===== config.mk =====
export PLATFORM = asap7
export DESIGN_NAME = if_fetch_stage
export DESIGN_NICKNAME = d
export VERILOG_FILES = /design/src/rtl/if_fetch_stage.sv
export SDC_FILE = /design/constraint.sdc
export NUM_CORES = 1
export LEC_CHECK = 0
export BUFFER_PORTS_ARGS = -buffer_cell BUFx2_ASAP7_75t_R
export CAP_MARGIN = 30
export CELL_PAD_IN_SITES_DETAIL_PLACEMENT = 1
export CELL_PAD_IN_SITES_GLOBAL_PLACEMENT = 1
export CORE_AREA = 1 1 21.1 21.3
export CORNER = BC
export DETAILED_ROUTE_END_ITERATION = 16
export DIE_AREA = 0 0 22.1 22.3
export PLACE_DENSITY_LB_ADDON = 0.1
export SYNTH_ARGS = -nofsm -noshare
export SYNTH_HDL_FRONTEND = slang
export SYNTH_SLANG_ARGS = --single-unit

===== constraint.sdc =====
# times in ps, capacitances in fF
create_clock -name clk -period 242 [get_ports clk]
set_clock_uncertainty 10 [all_clocks]
set_input_delay 48.4 -clock clk [delete_from_list [all_inputs] [get_ports clk]]
set_output_delay 48.4 -clock clk [all_outputs]
set_load 1 [all_outputs]

===== src/rtl/if_fetch_stage.sv =====
// Instruction-fetch stage with PC, req/ready imem port, one-entry hold buffer and IF/ID register.
// Optional performance counters are enabled by defining IF_FETCH_PERF_EN.
module if_fetch_stage #(
  parameter int unsigned     PC_W     = 32,
  parameter int unsigned     INSTR_W  = 32,
  parameter logic [PC_W-1:0] RESET_PC = '0
) (
  input  logic               clk,
  input  logic               rst,
  output logic [PC_W-1:0]    imem_addr,
  output logic               imem_req,
  input  logic [INSTR_W-1:0] imem_rdata,
  input  logic               imem_ready,
  input  logic               stall,
  input  logic               redirect,
  input  logic [PC_W-1:0]    redirect_pc,
  output logic               ifid_valid,
  output logic [INSTR_W-1:0] ifid_instr,
  output logic [PC_W-1:0]    ifid_pc4
`ifdef IF_FETCH_PERF_EN
  ,
  output logic [31:0]        perf_fetch_cnt,
  output logic [31:0]        perf_bubble_cnt
`endif
);

  typedef enum logic [1:0] {StFetch, StHold, StDrain} state_e;

  state_e              state_q, state_d;
  logic [PC_W-1:0]     pc_q, pc_d;
  logic [PC_W-1:0]     target_q, target_d;
  logic [INSTR_W-1:0]  hold_instr_q, hold_instr_d;
  logic [PC_W-1:0]     hold_pc4_q, hold_pc4_d;
  logic                ifid_valid_q, ifid_valid_d;
  logic [INSTR_W-1:0]  ifid_instr_q, ifid_instr_d;
  logic [PC_W-1:0]     ifid_pc4_q, ifid_pc4_d;
  logic                ifid_load, ifid_bubble;
  logic                xfer;
  logic [PC_W-1:0]     pc_plus4;

  // In DRAIN the PC still holds the killed request's address, so imem_addr is always pc.
  assign imem_addr  = pc_q;
  assign imem_req   = !rst && (state_q != StHold);
  assign xfer       = imem_req && imem_ready;
  assign pc_plus4   = pc_q + PC_W'(4);
  assign ifid_valid = ifid_valid_q;
  assign ifid_instr = ifid_instr_q;
  assign ifid_pc4   = ifid_pc4_q;

  always_comb begin
    state_d      = state_q;
    pc_d         = pc_q;
    target_d     = target_q;
    hold_instr_d = hold_instr_q;
    hold_pc4_d   = hold_pc4_q;
    ifid_instr_d = ifid_instr_q;
    ifid_pc4_d   = ifid_pc4_q;
    ifid_load    = 1'b0;
    ifid_bubble  = 1'b0;

    if (redirect) begin
      ifid_bubble  = 1'b1;
      hold_instr_d = '0;
      hold_pc4_d   = '0;
      unique case (state_q)
        StFetch: begin
          if (xfer) begin
            pc_d = redirect_pc;
          end else begin
            target_d = redirect_pc;
            state_d  = StDrain;
          end
        end
        StHold: begin
          pc_d    = redirect_pc;
          state_d = StFetch;
        end
        StDrain: begin
          if (xfer) begin
            pc_d    = redirect_pc;
            state_d = StFetch;
          end else begin
            target_d = redirect_pc;
          end
        end
        default: state_d = StFetch;
      endcase
    end else begin
      unique case (state_q)
        StFetch: begin
          if (xfer) begin
            pc_d = pc_plus4;
            if (stall) begin
              hold_instr_d = imem_rdata;
              hold_pc4_d   = pc_plus4;
              state_d      = StHold;
            end else begin
              ifid_load    = 1'b1;
              ifid_instr_d = imem_rdata;
              ifid_pc4_d   = pc_plus4;
            end
          end else if (!stall) begin
            ifid_bubble = 1'b1;
          end
        end
        StHold: begin
          if (!stall) begin
            ifid_load    = 1'b1;
            ifid_instr_d = hold_instr_q;
            ifid_pc4_d   = hold_pc4_q;
            state_d      = StFetch;
          end
        end
        StDrain: begin
          // Returned data belongs to the killed path and is dropped.
          ifid_bubble = 1'b1;
          if (xfer) begin
            pc_d    = target_q;
            state_d = StFetch;
          end
        end
        default: state_d = StFetch;
      endcase
    end

    ifid_valid_d = ifid_valid_q;
    if (ifid_bubble) ifid_valid_d = 1'b0;
    if (ifid_load)   ifid_valid_d = 1'b1;
  end

  always_ff @(posedge clk) begin
    if (rst) begin
      state_q      <= StFetch;
      pc_q         <= RESET_PC;
      target_q     <= '0;
      hold_instr_q <= '0;
      hold_pc4_q   <= '0;
      ifid_valid_q <= 1'b0;
      ifid_instr_q <= '0;
      ifid_pc4_q   <= '0;
    end else begin
      state_q      <= state_d;
      pc_q         <= pc_d;
      target_q     <= target_d;
      hold_instr_q <= hold_instr_d;
      hold_pc4_q   <= hold_pc4_d;
      ifid_valid_q <= ifid_valid_d;
      ifid_instr_q <= ifid_instr_d;
      ifid_pc4_q   <= ifid_pc4_d;
    end
  end

`ifdef IF_FETCH_PERF_EN
  logic [31:0] fetch_cnt_q, bubble_cnt_q;

  always_ff @(posedge clk) begin
    if (rst) begin
      fetch_cnt_q  <= '0;
      bubble_cnt_q <= '0;
    end else begin
      if (ifid_load)   fetch_cnt_q  <= fetch_cnt_q + 32'd1;
      if (ifid_bubble) bubble_cnt_q <= bubble_cnt_q + 32'd1;
    end
  end

  assign perf_fetch_cnt  = fetch_cnt_q;
  assign perf_bubble_cnt = bubble_cnt_q;
`endif

endmodule

Word level (Yosys, flattened, before mapping). Index checks and enable logic that the tools add are counted.

Output and inout port bits: 98. Word-level logic and storage cells: 69. Flip-flop bits (word level): 195.

Bitwise operators: 2. $add $sub $neg: 1. Eq/ne operators: 13. Multiplexer cells: 31. Reduce and logical (&&, ||, !) cells: 14.

Operators by type and width (number): two-way mux 32 bit (10); one-hot mux 32 bit (2 select lines) (4); adder 32 x 3 -> 32 bit (second input constant) (1); inequality test 3 bit (second input constant) (5); two-way mux 2 bit (6); AND reduction 5 bit (2); two-way mux 1 bit (7); inequality test 2 bit (second input constant) (3); inequality test 3 x 2 -> 1 bit (second input constant) (2); one-hot mux 2 bit (3 select lines) (1); AND reduction 3 bit (2); one-hot mux 1 bit (2 select lines) (2); one-hot mux 2 bit (2 select lines) (1); AND reduction 4 bit (1); nonzero test 2 bit (2); OR reduction 2 bit (2); nonzero test 3 bit (1); == test 2 x 1 -> 1 bit (second input constant) (1); == test 2 bit (second input constant) (1); logical AND 1 bit (2); zero test 2 bit (1); inequality test 2 x 1 -> 1 bit (second input constant) (1); NOT 1 bit (2); zero test 1 bit (1).

Depth between registers and ports, before layout. Gate-level depths: netlist (run 1).

Depth after elaboration: 8. Depth in mapped cells: 8. Mapped depth without buffers: 6.

Worst setup path after synthesis (run 1). OpenSTA, ideal clock, no wires.

Path kind: register to register. From: register pc_q[4], in the netlist imem_addr[4]. To: register pc_q[30], in the netlist imem_addr[30]. Data arrival time: 241.5 ps. Data required time: 221.9 ps. Path buffers: 0. Setup slack: -19.6 ps. Stages on the path, launching flop included: 7. Setup time: 10.1 ps. Path through: DFFHQNx1 OR4x1 OR4x2 OR4x2 OR4x1 OA211x2 OA211x2.

Longest elaborated chain between the ends: 4.

RTL lines: start: declaration (line 30) `logic [PC_W-1:0] pc_q, pc_d;`; start signal: assignment (line 143) `pc_q <= pc_d;`; adder 32 x 3 -> 32 bit (line 45) `assign pc_plus4 = pc_q + PC_W'(4);`; two-way mux 32 bit (line 91) `if (xfer) begin`; one-hot mux 32 bit (2 select lines) (line 89) `unique case (state_q)`; two-way mux 32 bit (line 61) `if (redirect) begin`.

No other way between the ends. The select of a mux whose other input is x is not followed. A chain may end at the register's enable or synchronous reset.

Worst setup path after layout (run 1).
From: register pc_q[5], in the netlist imem_addr[5]. To: register pc_q[22], in the netlist imem_addr[22].

Same word-level chain as after synthesis.

==> implementation parameters, run 1 <==
Parameter                              Value

Detailed routing
  Total DRC errors in the routed layout ... 0
  Vias per cell ... 7.24
  Average wire per standard cell ... 2.49 microns
  First-pass iteration count of the detailed router ... 6
  Final ANT Viol Nets ... 0
  DRC marker count from the first detailed-route iteration ... 187
  Total wirelength of the detailed-routed design ... 3660 microns
  Sum of M4 wire segment lengths after detailed routing ... 228 microns
  Length of routed M3 wiring ... 1660 microns
  Total number of vias ... 10700
  Total routed wire length on the M2 layer ... 1670 microns

Finish
  Antenna fix cells ... 0
  Most frequent standard cell in the layout excluding fill and tap cells ... BUFx2
  Sequential Area ... 56.9 sq um
  Commonest cells after routing, fill and taps aside ... 233 x BUFx2, 194 x DFFHQNx1, 158 x OA211x2
  Finished Cell Area ... 169 sq um
  P&R area growth vs syn ... 21.5%
  Layout cell share with drive strength beyond 1 ... 0.460
  Post-layout utilization of the core ... 0.423
  Non-filler instance count after layout ... 1471
  Filler instances ... 2451
  Multi-input gate area in the final layout ... 69.7 sq um
  Number of nets at the end of the flow ... 1380

Clock network
  Number of clock sinks ... 195
  Count of H-tree levels built during CTS ... 4
  Clock insertion delay at the later pin of the skew report ... 66 ps
  Total clock buffers created by CTS ... 17
  Clock slew at the register clock pins of the worst setup and hold paths ... 13 ps
  Bufs on Longest Clock Path ... 2
  Clock tree root buffer cell ... BUFx4
  Clock tree from TritonCTS ... built

Pwr
  Portion of total power attributed to combinational logic ... 0.159
  Reported net switching power ... 0.726 mW
  Sequential Power Share ... 0.455
  Pint ... 2.19 mW
  PD cells ... 17200 nW/um^2
  Net switching fraction of the power ... 0.249
  Leak pwr ... 110 nW
  Part of the power in the clock network ... 0.386
  Peak supply drop ... 5.98 mV

Outcome
  Run status ... complete, but fails checks
  Violations in the final reports ... negative setup slack

Synth
  Distinct cells, synth ... 34
  Cell count after synthesis ... 1061
  Mapped Avg Cell Area ... 0.131 sq um
  Net Count, Synth ... 1130
  Most used flip-flop cell after synthesis ... DFFHQNx1
  Flops & latches, synth ... 195
  Warnings, synthesis ... 1
  Post-synthesis instance area ... 139 sq um
  Proportion of synthesized chip area in sequential cells ... 0.408
  Synth async-reset ratio ... 0

Worst hold path
  Startpoint of the lowest-slack hold path ... stall
  Min-delay worst type ... input port to flop

Worst setup path
  Category of the most critical setup path ... flop to flop
  Required @ worst endpoint ... 288 ps
  Largest fanout of any net on the critical path ... 6
  Nature of the critical path endpoint ... flop
  Worst reg2reg startpoint ... imem_addr[5]
  Signal arrival time at the worst endpoint ... 289 ps
  Start point of the critical path ... imem_addr[5]
  Worst setup SP type ... flop

Timing
  Slack of the critical path ... -0.984 ps
  Achievable frequency ... 4120 MHz
  Slew at the pin closest to its max-slew limit ... 126 ps
  Number of endpoints failing setup at the final stage ... 3
  Period utilization ... 1.00
  Unrepaired setup endpoints after global routing ... true
  Max-slew violation count ... 0
  Max-slew headroom ... 0.605
  Final hold violations ... 0
  Min Tclk post-route ... 243 ps

Global route
  GRT Overall Usage ... 0.0893
  Wire length of the first global-routing pass ... 5550 microns
  Leftover overflow at the end of global routing ... 0
  Vias in the first global route ... 9983
  Largest net degree at the start of global routing ... 76

Floorplan
  Placement Rows ... 74
  Placeable core region ... 400 sq um
  Floorplan die area ... 493 sq um
  Die width ... 22.1 microns
  Initial core utilization ... 0.348
  Die height ... 22.3 microns
  Boundary pin count ... 167

Run
  Max-cap check violation count ... 0

Placed design
  GP Congestion ... 0.571
  Number of cells after detailed placement ... 1366
  Worst slack at placement ... -7.62 ps
  DPL Wire Length ... 2640 microns
  Post-place instance area ... 158 sq um
  Port buffer count ... 166
sequential cells by signal (all words and copies together) (netlist names):
| register | flops |
|---|---|
| target_q | 32 |
| ifid_valid | 1 |
| ifid_pc4 | 32 |
| hold_pc4_q | 32 |
| ifid_instr | 32 |
| state_q | 2 |
| imem_addr | 32 |
| hold_instr_q | 32 |
cells by family after synthesis:
| group | share of synthesized area |
|---|---|
| AO/OA/AOI/OAI | 0.309 |
| buffers and inverters | 0.0944 |
| AND/OR/NAND/NOR | 0.169 |
| flip-flops | 0.408 |
| XOR/XNOR | 0.0197 |
power by group through the flow:
stage	logic, mW	clock network, mW	registers, mW
after floorplan	0.301	0	1.37
after CTS	0.467	1.14	1.33
after global routing	0.489	1.18	1.33
after detailed placement	0.440	0	1.37
final	0.463	1.12	1.33
after global placement	0.440	0	1.37
worst max-delay path, stage by stage (launching register included):
cell	delay, ps
DFFHQNx1	40
OR4x1	30
OR4x2	40
BUFx6f	18
OR3x2	31
OR2x2	21
XNOR2x2	23
OA211x2	20
through the flow:
step	total power, mW	hold WS, ps	setup TNS (ps)
after floorplan	1.67	29.0	-82.9
after global placement	1.81	30.1	-9.32
after detailed placement	1.81	30.2	-17.1
after CTS	2.94	0.490	-2.75
after global routing	2.99	0.370	-33.6
final	2.91	4.12	-1.95
metal layers:
metal,up-vias,GRT usage,part of all wire
M5,0,0.0218,0.026
M1,4176,-,-
M7,-,0,0
M2,5952,0.224,0.46
M6,0,0,0
M3,430,0.168,0.45
M4,95,0.0233,0.062
area by class of cell:
cell class / count / area share
inverters: 149 / 0.0385
clock inverters: 4 / 0.00172
multi-input cells: 628 / 0.412
well taps: 148 / 0.0255
repair buffers: 320 / 0.154
flip-flops and latches: 195 / 0.336
clock buffers: 27 / 0.0335
cell usage after synthesis (2+ instances only):
library cell | n | area share
AND2x2 | 22 | 0.014
AND3x1 | 13 | 0.0082
AND4x1 | 2 | 0.0015
AO21x1 | 38 | 0.024
AO221x1 | 12 | 0.013
AO222x2 | 6 | 0.0075
AO22x1 | 6 | 0.0056
AO32x1 | 8 | 0.0067
AOI211x1 | 41 | 0.051
AOI21x1 | 5 | 0.0042
AOI221x1 | 5 | 0.0073
AOI22x1 | 9 | 0.0094
BUFx2 | 86 | 0.045
BUFx6f | 2 | 0.0021
DFFHQNx1 | 195 | 0.41
INVx1 | 149 | 0.047
NAND2x1 | 143 | 0.090
NOR2x1 | 22 | 0.014
NOR3x1 | 3 | 0.0035
OA211x2 | 158 | 0.13
OA21x2 | 32 | 0.023
OAI21x1 | 26 | 0.022
OAI22x1 | 2 | 0.0021
OR2x2 | 10 | 0.0063
OR3x1 | 25 | 0.016
OR4x1 | 17 | 0.012
OR4x2 | 2 | 0.0017
XNOR2x2 | 16 | 0.018
worst paths after layout:
check                           slack (ps)  cells past startpoint            end
worst max-delay path                    -1                      7  imem_addr[22]
worst min-delay path                     4                      3     state_q[0]
worst max register to register          -1                      7  imem_addr[22]
worst min register to register          30                      1  ifid_instr[7]
what timing repair did:
action,4_1_cts,5_1_grt
hold endpoints to repair,67,0
pin swaps,6,12
setup endpoints to repair,8,14
resized for setup,1,2
hold buffers,65,0
setup buffers,3,6
No activity file was read; power rests on OpenSTA's default activity.
==> run 2: changes to the inputs <==
==> constraint.sdc (replaced) <==
# times in ps, capacitances in fF
create_clock -name clk -period 242 [get_ports clk]
set_clock_uncertainty 10 [all_clocks]
set_input_delay 12.1 -clock clk [delete_from_list [all_inputs] [get_ports clk]]
set_output_delay 12.1 -clock clk [all_outputs]
set_load 1 [all_outputs]
==> run 2 against run 1 <==
Compared with the run above:
- the flow still finishes with violations (negative setup slack)
- largest power group unchanged
- die area did not move
- via count rose by 9.0%
- first-iteration DRC count rose by 29%
- combinational power rose by 14%
- critical path type unchanged
- clock power fell by 9.8%
- register-to-register slack barely moved
- global-route usage rose by 0.65 points
- critical path depth did not move
==> implementation parameters, run 2 (synthesis gave the netlist of run 1 again) <==
Parameter                              Value

Timing
  Final hold violations ... 0 (unchanged)
  Min Tclk post-route ... 243 ps (about the same)
  Unrepaired setup endpoints after global routing ... true (unchanged)
  Slack of the critical path ... -1.25 ps (was -0.984 ps)
  Max-slew violation count ... 0 (unchanged)
  Fin Hold WS ... 4.20 ps (was 4.12 ps)
  Max-slew headroom ... 0.608 (was 0.605)
  Period utilization ... 1.01 (was 1.00)
  Number of endpoints failing setup at the final stage ... 3 (unchanged)
  Achievable frequency ... 4110 MHz (was 4120 MHz)
  Sum Neg Setup Slack ... -2.85 ps (was -1.95 ps)
  Slew at the pin closest to its max-slew limit ... 125 ps (was 126 ps)

Floorplan
  Placement Rows ... 74 (unchanged)
  Boundary pin count ... 167 (unchanged)
  Die height ... 22.3 microns (unchanged)
  Initial core utilization ... 0.348 (unchanged)
  Placeable core region ... 400 sq um (unchanged)
  Floorplan die area ... 493 sq um (unchanged)
  Die width ... 22.1 microns (unchanged)

Worst hold path
  Startpoint of the lowest-slack hold path ... imem_rdata[25] (was stall)
  Destination of the worst hold path ... ifid_instr[25] (was state_q[0])
  Min-delay worst type ... input port to flop (unchanged)
  Worst hold path cell count ... 7 (was 3)

Clock network
  Clock insertion delay at the later pin of the skew report ... 66 ps (about the same)
  Bufs on Longest Clock Path ... 2 (unchanged)
  Count of H-tree levels built during CTS ... 4 (unchanged)
  Number of clock sinks ... 195 (unchanged)
  Clock tree root buffer cell ... BUFx4 (unchanged)
  Clock tree from TritonCTS ... built (unchanged)
  Total clock buffers created by CTS ... 17 (unchanged)
  Clock slew at the register clock pins of the worst setup and hold paths ... 15 ps (was 13 ps)

Global route
  Largest net degree at the start of global routing ... 76 (unchanged)
  M2 layer usage reported by global route ... 0.230 (was 0.224)
  M3 Use GR ... 0.188 (was 0.168)
  Wire length of the first global-routing pass ... 6000 microns (was 5550 microns)
  Leftover overflow at the end of global routing ... 0 (unchanged)
  M4 global-route usage ... 0.0261 (was 0.0233)
  Most utilized layer in the global route result ... M2 (unchanged)
  GRT Overall Usage ... 0.0959 (was 0.0893)
  Vias in the first global route ... 11000 (was 9983)

Detailed routing
  Final ANT Viol Nets ... 0 (unchanged)
  Total number of vias ... 11600 (was 10700)
  Total wirelength of the detailed-routed design ... 3920 microns (was 3660 microns)
  Average wire per standard cell ... 2.34 microns (was 2.49 microns)
  First-pass iteration count of the detailed router ... 4 (was 6)
  Total DRC errors in the routed layout ... 0 (unchanged)
  Vias per cell ... 6.94 (was 7.24)
  DRC marker count from the first detailed-route iteration ... 241 (was 187)

Finish
  Commonest cells after routing, fill and taps aside ... 448 x BUFx2, 193 x DFFHQNx1, 158 x OA211x2 (was 233 x BUFx2, 194 x DFFHQNx1, 158 x OA211x2)
  Post-layout utilization of the core ... 0.457 (was 0.423)
  Number of nets at the end of the flow ... 1581 (was 1380)
  Filler instances ... 2746 (was 2451)
  Non-filler instance count after layout ... 1673 (was 1471)
  Most frequent standard cell in the layout excluding fill and tap cells ... BUFx2 (unchanged)
  Layout cell share with drive strength beyond 1 ... 0.532 (was 0.460)
  P&R area growth vs syn ... 31.2% (was 21.5%)
  Antenna fix cells ... 0 (unchanged)

Placed design
  DPL Wire Length ... 2580 microns (was 2640 microns)
  GP Congestion ... 0.559 (was 0.571)
  Number of cells after detailed placement ... 1352 (was 1366)
  Port buffer count ... 166 (unchanged)

Worst setup path
  Nature of the critical path endpoint ... flop (unchanged)
  Largest fanout of any net on the critical path ... 6 (unchanged)
  Worst reg2reg startpoint ... imem_addr[2] (was imem_addr[5])
  Critical R2R Capture ... imem_addr[22] (unchanged)
  Register-to-Register Setup Slack ... -1 ps (about the same)
  Category of the most critical setup path ... flop to flop (unchanged)
  Count of cells along the worst register-to-register path ... 7 (unchanged)
  Signal arrival time at the worst endpoint ... 289 ps (about the same)
  Required @ worst endpoint ... 288 ps (about the same)
  Worst setup SP type ... flop (unchanged)

Outcome
  Run status ... complete, but fails checks (unchanged)
  Violations in the final reports ... negative setup slack (unchanged)

Run
  Max-cap check violation count ... 0 (unchanged)

Pwr
  Leak pwr ... 118 nW (was 110 nW)
  PD cells ... 15600 nW/um^2 (was 17200 nW/um^2)
  Peak supply drop ... 5.10 mV (was 5.98 mV)
==> run 2: metal layers <==
metal | up-vias | share of wire | wire [microns]
M7 | - | 0 | 0
M6 | 0 | 0 | 0
M5 | 0 | 0.026 | 103
M4 | 98 | 0.065 | 255
M3 | 462 | 0.47 | 1840
M2 | 6471 | 0.44 | 1720
M1 | 4578 | - | -
==> run 2: what timing repair did <==
item,CTS,global route
setup buffers,4,7
pin swaps,5,11
hold buffers,278,0
hold endpoints to repair,152,0
resized for setup,5,5
endpoints found under the setup margin,20,21
==> run 2: how the worst max path moves through the flow <==
stage                            start            end  slack [ps]  depth (start not counted)
final                     imem_addr[2]  imem_addr[22]          -1                          7
after global routing      imem_addr[2]   ifid_pc4[25]          -7                          7
after CTS                 imem_addr[2]  imem_addr[22]          -2                          7
after detailed placement  imem_addr[5]  imem_addr[22]         -14                          7
after global placement    imem_addr[5]  imem_addr[22]         -14                          7
after floorplan           imem_addr[4]  imem_addr[30]         -20                          6
==> run 2: worst max-delay path, cell delays in order (launching register included) <==
cell	delay [ps]
DFFHQNx1	39
OR4x1	32
OR4x2	40
BUFx6f	18
OR3x2	31
OR2x2	21
XNOR2x2	22
OA211x2	20
==> run 2: where the power goes <==
part           switching [mW]  internal (mW)
combinational           0.251          0.279
clock                   0.469          0.537
sequential             0.0372           1.29
==> run 2: final cells by class <==
class / count / area [sq um] / share of cell area
clock inverter: 6 / 0.481 / 0.00263
tap: 148 / 4.32 / 0.0236
sequential: 195 / 56.9 / 0.311
timing repair buffer: 521 / 40.2 / 0.219
clock buffer: 26 / 4.68 / 0.0256
inverter: 149 / 6.52 / 0.0356
multi-input combinational: 628 / 69.9 / 0.382
==> run 2: stage by stage <==
step           total power [mW]  setup WS [ps]  area (sq um)
2_1_floorplan              1.67          -19.6           140
3_3_place_gp               1.80          -13.8           156
3_5_place_dp               1.80          -14.0           156
4_1_cts                    2.88          -2.18           182
5_1_grt                    2.94          -6.69           183
6_report                   2.86          -1.25           183
==> run 3: changes to the inputs <==
- GPL_TIMING_DRIVEN: default -> 0
==> run 3 against run 2 <==
Compared with the run above:
- the flow still finishes with violations (negative setup slack)
- worst setup slack got worse by 15 ps
- critical path depth rose by 1
- register-to-register slack got worse by 15 ps
- design area rose by 2.2%
- wire length rose by 11%
- sequential power barely moved
- total power rose by 5.2%
- sequential cell count did not move
- cell count rose by 3.2%
- maximum frequency fell by 5.6%
- non-clock buffer count rose by 54
- largest power group unchanged
==> implementation parameters, run 3 (synthesis gave the netlist of run 1 again) <==
Parameter                              Value

Worst hold path
  Min-delay worst type ... input port to flop (unchanged)

Worst setup path
  Most used cell, CP ... OR4x2
  Worst reg2reg startpoint ... imem_addr[2] (unchanged)
  Slowest cell on the critical path ... OR4x2 (unchanged)
  Cell family contributing the most delay on the critical path ... simple AND/OR/NAND/NOR gates (unchanged)
  Required @ worst endpoint ... 294 ps (was 288 ps)
  Signal arrival time at the worst endpoint ... 310 ps (was 289 ps)
  Count of cells along the worst register-to-register path ... 8 (was 7)
  Start point of the critical path ... imem_addr[2] (unchanged)
  Category of the most critical setup path ... flop to flop (unchanged)
  Register-to-Register Setup Slack ... -16 ps (was -1 ps)
  Largest stage delay on the critical path ... 41 ps (was 40 ps)
  Worst path depth ... 8 (was 7)
  Nature of the critical path endpoint ... flop (unchanged)
  Worst setup SP type ... flop (unchanged)
  Chain of cells forming the critical path ... OR4x2, OR4x2, BUFx3, OR3x1, BUFx6f, OR4x1, AO21x1, OA211x2 (was OR4x1, OR4x2, BUFx6f, OR3x2, OR2x2, XNOR2x2, OA211x2)
  Sum of buffers and inverters on the critical path ... 2 (was 1)
  Critical path endpoint ... imem_addr[27] (was imem_addr[22])
  Largest fanout of any net on the critical path ... 5 (was 6)
  Critical R2R Capture ... imem_addr[27] (was imem_addr[22])

Placed design
  Worst slack at placement ... -37.6 ps (was -14.0 ps)
  Port buffer count ... 165 (was 166)
  GP Congestion ... 0.573 (was 0.559)
  DPL Wire Length ... 3100 microns (was 2580 microns)
  Post-place instance area ... 156 sq um (about the same)

Timing
  Number of endpoints failing setup at the final stage ... 23 (was 3)
  Unrepaired setup endpoints after global routing ... true (unchanged)
  Max-slew headroom ... 0.802 (was 0.608)
  Achievable frequency ... 3880 MHz (was 4110 MHz)
  Sum Neg Setup Slack ... -172 ps (was -2.85 ps)
  Slack of the critical path ... -15.8 ps (was -1.25 ps)
  Fin Hold WS ... 2.76 ps (was 4.20 ps)
  Min Tclk post-route ... 258 ps (was 243 ps)
  Slew at the pin closest to its max-slew limit ... 63.4 ps (was 125 ps)
  Final hold violations ... 0 (unchanged)
  Max-slew violation count ... 0 (unchanged)
  Period utilization ... 1.07 (was 1.01)

Detailed routing
  Sum of M4 wire segment lengths after detailed routing ... 249 microns (was 255 microns)
  Vias per cell ... 7.00 (was 6.94)
  Length of routed M3 wiring ... 2120 microns (was 1840 microns)
  Total DRC errors in the routed layout ... 0 (unchanged)
  DRC marker count from the first detailed-route iteration ... 172 (was 241)
  Total number of vias ... 12100 (was 11600)
  Average wire per standard cell ... 2.51 microns (was 2.34 microns)
  First-pass iteration count of the detailed router ... 4 (unchanged)
  Total wirelength of the detailed-routed design ... 4330 microns (was 3920 microns)
  Total routed wire length on the M2 layer ... 1850 microns (was 1720 microns)
  Final ANT Viol Nets ... 0 (unchanged)

Run
  Max-cap check violation count ... 0 (unchanged)

Pwr
  Total power after layout ... 3.01 mW (was 2.86 mW)
  PD cells ... 16100 nW/um^2 (was 15600 nW/um^2)
  Peak supply drop ... 5.93 mV (was 5.10 mV)
  Leak pwr ... 119 nW (was 118 nW)

Clock network
  Count of H-tree levels built during CTS ... 4 (unchanged)
  Clock slew at the register clock pins of the worst setup and hold paths ... 16 ps (was 15 ps)
  Number of clock sinks ... 195 (unchanged)
  Clock insertion delay at the later pin of the skew report ... 67 ps (was 66 ps)
  Clock tree from TritonCTS ... built (unchanged)
  Bufs on Longest Clock Path ... 2 (unchanged)
  Total clock buffers created by CTS ... 17 (unchanged)
  Clock tree root buffer cell ... BUFx4 (unchanged)

Finish
  Most frequent standard cell in the layout excluding fill and tap cells ... BUFx2 (unchanged)
  Finished Cell Area ... 187 sq um (was 183 sq um)
  Multi-input gate area in the final layout ... 69.9 sq um (unchanged)
  Antenna fix cells ... 0 (unchanged)
  Sequential Area ... 56.9 sq um (about the same)
  Filler instances ... 2777 (was 2746)
  Layout cell share with drive strength beyond 1 ... 0.550 (was 0.532)
  Commonest cells after routing, fill and taps aside ... 537 x BUFx2, 192 x DFFHQNx1, 158 x OA211x2 (was 448 x BUFx2, 193 x DFFHQNx1, 158 x OA211x2)
  P&R area growth vs syn ... 34.1% (was 31.2%)
  Number of nets at the end of the flow ... 1635 (was 1581)

Floorplan
  Die height ... 22.3 microns (unchanged)
  Placeable core region ... 400 sq um (unchanged)
  Placement Rows ... 74 (unchanged)
  Floorplan die area ... 493 sq um (unchanged)
  Boundary pin count ... 167 (unchanged)
  Die width ... 22.1 microns (unchanged)
  Initial core utilization ... 0.348 (unchanged)

Global route
  Wire length of the first global-routing pass ... 6460 microns (was 6000 microns)
  Largest net degree at the start of global routing ... 20 (was 76)
  GRT Overall Usage ... 0.105 (was 0.0959)
  M3 Use GR ... 0.215 (was 0.188)
  M4 global-route usage ... 0.0220 (was 0.0261)
  Vias in the first global route ... 11400 (was 11000)
  Most utilized layer in the global route result ... M2 (unchanged)
  M2 layer usage reported by global route ... 0.249 (was 0.230)
  Leftover overflow at the end of global routing ... 0 (unchanged)

Outcome
  Run status ... complete, but fails checks (unchanged)
  Violations in the final reports ... negative setup slack (unchanged)
[run 3: changes by cell type in the layout (fill, tap and decap cells not counted), sizes merged]
cell,previous run,this run
BUF,547,598
CKINVDC,0,1
INV,155,157
[run 3: worst min path at each step]
| stage | startpoint | end | slack [ps] | depth (start not counted) |
|---|---|---|---|---|
| finish | redirect_pc[9] | imem_addr[9] | 3 | 7 |
| global route | redirect_pc[11] | target_q[11] | 0.2 | 6 |
| CTS | redirect_pc[7] | target_q[7] | -10 | 5 |
| detailed placement | stall | state_q[0] | 21 | 2 |
| global placement | stall | state_q[0] | 20 | 2 |
| floorplan | stall | state_q[0] | 2 | 1 |
[run 3: area by class of cell]
type                    count  share of cell area
plain buffers              87              0.0355
clock buffers              23              0.0275
clock inverters             9             0.00608
inverters                 149              0.0350
multi-input cells         628               0.374
flip-flops and latches    195               0.304
well taps                 148              0.0231
repair buffers            488               0.194
[run 3: per-layer routing]
metal  up-vias  part of all wire
M7           -                 0
M6           0                 0
M5           0             0.025
M4         106             0.058
M3         507              0.49
M2        6784              0.43
M1        4686                 -
[run 3: worst reg2reg max path, delay by kind of cell (launching register included)]
| family | cells | stage delay [ps] |
|---|---|---|
| buf+inv | 2 | 39 |
| flops | 1 | 40 |
| simple gates | 4 | 125 |
| compound gates | 2 | 39 |
[run 3: what timing repair did]
action                                  in CTS  in global routing
resized for setup                           19                  8
hold endpoints to repair                   144                 10
pin swaps                                   30                 17
endpoints found under the setup margin      98                 95
setup buffers                               20                  8
hold buffers                               286                  8
gates cloned                                 0                  1
[run 3: power breakdown]
group	switching [mW]	internal, mW
combinational	0.253	0.279
clock	0.514	0.632
sequential	0.0436	1.29
total	0.811	2.20
[run 3: per-stage QoR]
step / util / std cells
floorplan: - / 1061
global placement: 0.389 / 1374
detailed placement: 0.389 / 1374
CTS: 0.464 / 1711
global route: 0.467 / 1727
finish: 0.467 / 1727
